--- src/rtl/lsu_ctrl.sv ---
// lsu_ctrl: load/store controller between MEM stage and byte-masked data memory.
// Ports: i_req_* request handshake, o_resp_* response handshake, o_mem_*/i_mem_rdata memory side.
module lsu_ctrl #(
    parameter int MEM_BYTES     = 2048,
    parameter int MISALIGN_TRAP = 0
) (
    input  logic        i_clk,
    input  logic        i_reset,
    input  logic        i_req_valid,
    output logic        o_req_ready,
    input  logic        i_req_we,
    input  logic [2:0]  i_req_func3,
    input  logic [15:0] i_req_addr,
    input  logic [31:0] i_req_wdata,
    output logic        o_resp_valid,
    input  logic        i_resp_ready,
    output logic [31:0] o_resp_rdata,
    output logic        o_resp_err,
    output logic [2:0]  o_mem_func3,
    output logic [15:0] o_mem_addr,
    output logic [31:0] o_mem_wdata,
    output logic [3:0]  o_mem_bmask_align,
    output logic [3:0]  o_mem_bmask_misalign,
    output logic        o_mem_wren,
    output logic        o_mem_rden,
    input  logic [31:0] i_mem_rdata
);

    localparam logic [16:0] LP_LIMIT = 17'(MEM_BYTES);
    localparam bit          LP_TRAP  = (MISALIGN_TRAP != 0);

    typedef enum logic [1:0] {
        S_IDLE,
        S_ISSUE,
        S_LOAD_WAIT,
        S_RESP
    } state_t;

    state_t      r_state;
    state_t      w_next;
    logic        r_we;
    logic [2:0]  r_func3;
    logic [15:0] r_addr;
    logic [31:0] r_wdata;
    logic [31:0] r_rdata;
    logic        r_err;

    logic        w_legal;
    logic [2:0]  w_size_m1;
    logic [16:0] w_last;
    logic        w_oob;
    logic        w_misalign;
    logic        w_req_err;
    logic [7:0]  w_base;
    logic [7:0]  w_lanes;

    // Request decode, evaluated on the incoming request in IDLE.
    always_comb begin
        w_legal = 1'b0;
        case (i_req_func3)
            3'b000, 3'b001, 3'b010: w_legal = 1'b1;
            3'b100, 3'b101:         w_legal = ~i_req_we;
            default:                w_legal = 1'b0;
        endcase
    end

    always_comb begin
        w_size_m1 = 3'd3;
        case (i_req_func3[1:0])
            2'b00:   w_size_m1 = 3'd0;
            2'b01:   w_size_m1 = 3'd1;
            default: w_size_m1 = 3'd3;
        endcase
    end

    // 17-bit sum so an access near 0xFFFF cannot wrap back in range.
    assign w_last     = {1'b0, i_req_addr} + {14'd0, w_size_m1};
    assign w_oob      = (w_last >= LP_LIMIT);
    assign w_misalign = ((i_req_func3[1:0] == 2'b01) & i_req_addr[0])
                      | ((i_req_func3[1:0] == 2'b10) & (i_req_addr[1:0] != 2'b00));
    assign w_req_err  = ~w_legal | w_oob | (LP_TRAP & w_misalign);

    // Byte lanes of the access, shifted by the offset; the upper
    // nibble spills into the following word.
    always_comb begin
        w_base = 8'h00;
        case (r_func3[1:0])
            2'b00:   w_base = 8'h01;
            2'b01:   w_base = 8'h03;
            2'b10:   w_base = 8'h0F;
            default: w_base = 8'h00;
        endcase
    end

    assign w_lanes = w_base << r_addr[1:0];

    always_comb begin
        w_next               = r_state;
        o_req_ready          = 1'b0;
        o_resp_valid         = 1'b0;
        o_mem_wren           = 1'b0;
        o_mem_rden           = 1'b0;
        o_mem_bmask_align    = 4'b0000;
        o_mem_bmask_misalign = 4'b0000;
        unique case (r_state)
            S_IDLE: begin
                o_req_ready = 1'b1;
                if (i_req_valid) begin
                    w_next = w_req_err ? S_RESP : S_ISSUE;
                end
            end
            S_ISSUE: begin
                o_mem_bmask_align    = w_lanes[3:0];
                o_mem_bmask_misalign = w_lanes[7:4];
                if (r_we) begin
                    o_mem_wren = 1'b1;
                    w_next     = S_RESP;
                end else begin
                    o_mem_rden = 1'b1;
                    w_next     = S_LOAD_WAIT;
                end
            end
            S_LOAD_WAIT: begin
                w_next = S_RESP;
            end
            S_RESP: begin
                o_resp_valid = 1'b1;
                if (i_resp_ready) begin
                    w_next = S_IDLE;
                end
            end
            default: begin
                w_next = S_IDLE;
            end
        endcase
    end

    always_ff @(posedge i_clk) begin
        if (i_reset) begin
            r_state <= S_IDLE;
            r_we    <= 1'b0;
            r_func3 <= 3'd0;
            r_addr  <= 16'd0;
            r_wdata <= 32'd0;
            r_rdata <= 32'd0;
            r_err   <= 1'b0;
        end else begin
            r_state <= w_next;
            if (r_state == S_IDLE && i_req_valid) begin
                r_we    <= i_req_we;
                r_func3 <= i_req_func3;
                r_addr  <= i_req_addr;
                r_wdata <= i_req_wdata;
                r_err   <= w_req_err;
                r_rdata <= 32'd0;
            end
            if (r_state == S_LOAD_WAIT) begin
                r_rdata <= i_mem_rdata;
            end
        end
    end

    assign o_resp_rdata = r_rdata;
    assign o_resp_err   = r_err;
    assign o_mem_func3  = r_func3;
    assign o_mem_addr   = r_addr;
    assign o_mem_wdata  = r_wdata;

endmodule

--- config.mk ---
export PLATFORM = asap7
export DESIGN_NAME = lsu_ctrl
export DESIGN_NICKNAME = d
export VERILOG_FILES = /design/src/rtl/lsu_ctrl.sv
export SDC_FILE = /design/constraint.sdc
export NUM_CORES = 1
export LEC_CHECK = 0
export BUFFER_PORTS_ARGS = -buffer_cell BUFx2_ASAP7_75t_R
export CAP_MARGIN = 30
export CORE_MARGIN = 1
export CORE_UTILIZATION = 50
export CORNER = WC
export CTS_CLUSTER_DIAMETER = 30
export DETAILED_ROUTE_END_ITERATION = 10
export PLACE_DENSITY = 0.78
export SETUP_SLACK_MARGIN = 40.0
export SYNTH_ARGS = -nofsm -noshare
export SYNTH_HDL_FRONTEND = slang
export SYNTH_SLANG_ARGS = --single-unit
--- constraint.sdc ---
# times in ps, capacitances in fF
create_clock -name i_clk -period 380 [get_ports i_clk]
set_input_delay 38 -clock i_clk [delete_from_list [all_inputs] [get_ports i_clk]]
set_output_delay 38 -clock i_clk [all_outputs]
set_load 0.5 [all_outputs]
==> impl_metrics.json <==
{
  "status": "finished with violations",
  "violations": "setup timing",
  "ys.flop_type": "DFFHQNx1",
  "syn2layout_area_growth_pct": 41.19,
  "wire_per_inst_um": 1.917,
  "hold_viol": 0,
  "gp_congestion": 0.5687,
  "synth_cells": 509,
  "nets": 845,
  "dpl.cell_count": 691,
  "core_area_um2": 119.6,
  "yosys.cell_types.count": 22,
  "synth_area_leaders": "DFFHQNx1, OA211x2, NAND2x1",
  "critPathLaunchType": "register",
  "rsz0062_at_grt": "true",
  "first_global_vias": 5292,
  "skew_ps": 5.885,
  "initial_core_util_pct": 51.87,
  "yosysTopAreaCell": "DFFHQNx1",
  "num_rows": 40,
  "cts_buffers": 9,
  "die_x_um": 13.14,
  "crit_path_start": "o_mem_func3[0]",
  "vdd_drop_max_mv": 4.737,
  "yosysWarnings": 1,
  "worstHoldPathType": "in -> reg",
  "io_pins": 184,
  "drc": 0,
  "die_area_um2": 172.6,
  "wl_m3_um": 759,
  "syn_avg_cell_area_um2": 0.1218,
  "critPathKind": "reg -> out",
  "clkLatencyLatePin_ps": 95,
  "final_util_pct": 73.23,
  "cts.clk_slew.worst_paths_ps": 42,
  "n_antenna_cell": 0,
  "synth_commonest_cells": "DFFHQNx1, OA211x2, INVx1",
  "drive_above_1_share_pct": 66.27,
  "cap_violations": 0,
  "min_from": "i_req_wdata[25]",
  "drv_slew": 0,
  "cts.sinks": 87,
  "drt_wl_total_um": 1614,
  "syn-num-nets": 597,
  "cp.required_ps": 342,
  "setup_ws_ps": -24.15,
  "wl_m4_um": 201,
  "grt_pass1_wl_um": 2560,
  "ys_seq_area_share_pct": 40.91,
  "final-setup-viol-count": 34,
  "finalCritPeriodShare_pct": 106.4,
  "yosysTopAreaCellShare_pct": 40.91,
  "max_freq_mhz": 2474,
  "wl_m2_um": 561,
  "vias": 5490,
  "fin_tns_setup_ps": -271.6,
  "finalPower_mw": 0.5518,
  "timing.rr.start": "r_state[1]",
  "clockRootBuffer": "BUFx4",
  "grt_max_degree": 53,
  "port-buffer-count": 182,
  "post-place-ws_ps": 25.33,
  "post-dp-hpwl_um": 961.1,
  "period_needed_ps": 404.1,
  "p_leak_nw": 1217,
  "drt_pass1_iterations": 4,
  "ys_async_sr_fraction_pct": 0,
  "htree_levels": 3,
  "grt-ovfl-total": 0,
  "drt_iter0_drc": 106,
  "die_height_um": 13.14,
  "crit_fanout": 6,
  "pwr_density_cell_nw_per_um2": 6302,
  "vias_per_cell": 6.520,
  "clockBufferDepth": 2,
  "ys_ff_latch": 87,
  "cp_data_arrival_time_ps": 366,
  "critPathCaptureType": "primary output",
  "worst_pin_slew_ps": 180.1,
  "stdcell_count": 842,
  "slew_headroom_pct": 43.73,
  "grt_usage_pct": 11.27,
  "postRouteAntennaNets": 0,
  "cts_tree": "built",
  "synthesis.area_um2": 62.01
}
report_power, final:
group          total [mW]  internal (mW)  switching (mW)
combinational       0.172          0.102          0.0693
sequential          0.252          0.239          0.0131
clock               0.127         0.0520          0.0750
total               0.552          0.393           0.157
state kept, by name, indices dropped and copies added (netlist names):
signal,count
o_mem_addr,16
o_mem_func3,3
o_mem_wdata,32
o_resp_err,1
o_resp_rdata,32
r_state,2
r_we,1
stage by stage:
step	cell area (um2)	hold WS, ps
6_report	87.55	13.44
5_1_grt	87.55	5.602
4_1_cts	86.09	9.899
3_5_place_dp	71.24	76.64
3_3_place_gp	71.24	75.20
2_1_floorplan	62.01	34.53
final timing paths:
kind | slack [ps] | depth (start not counted) | endpoint
worst max-delay path | -24 | 3 | o_mem_bmask_align[2]
worst min-delay path | 13 | 3 | o_mem_wdata[25]
worst max register to register | -12 | 8 | o_resp_rdata[25]
worst min register to register | 114 | 2 | o_resp_err
worst max-delay path: stages, from the launching register on:
cell and delay [ps]:
DFFHQNx1 112, OA211x2 71, OA211x2 58, BUFx3 29
layer usage:
metal | vias up | global-route usage, % | share of wire (%)
M1 | 2115 | - | -
M2 | 2795 | 22.92 | 35
M3 | 473 | 22.12 | 47
M4 | 107 | 5.627 | 12
M5 | 0 | 4.590 | 5.6
M6 | 0 | 0 | 0
M7 | - | 0 | 0
cells by family (layout without fill, tap and decap cells):
| family | Yosys count | in the layout | synth area share, % |
|---|---|---|---|
| buffers and inverters | 183 | 436 | 19.14 |
| AO/OA/AOI/OAI | 133 | 133 | 24.57 |
| AND/OR/NAND/NOR | 105 | 105 | 15.31 |
| flip-flops | 87 | 87 | 40.91 |
| other | 1 | 1 | 0.07054 |
cell usage in the layout, fill, tap and decap left out, drive strengths merged, types with 5 or more instances in the layout:
master | netlist | final
AND2 | 5 | 5
AND3 | 34 | 34
AO21 | 5 | 5
BUF | 94 | 343
DFFHQN | 87 | 87
INV | 89 | 93
NAND2 | 56 | 56
OA21 | 35 | 35
OA211 | 87 | 87
what timing repair did:
item                                   CTS  global route
gates cloned                            13             2
setup endpoints to repair               89           100
setup buffers                           21            11
pin swaps                               40             5
hold buffers                            88             0
resized for setup                       93            13
endpoints found under the hold margin   87             0
cell type report:
cell class,count,area (um2)
fillers,490,32.00
clock inverters,4,0.3353
well taps,80,2.333
clock buffers,12,1.312
repair buffers,331,28.18
flip-flops and latches,87,25.40
inverters,89,4.053
tie cells,1,0.04374
multi-input cells,238,25.89
Power figures use the tool's default switching activity.
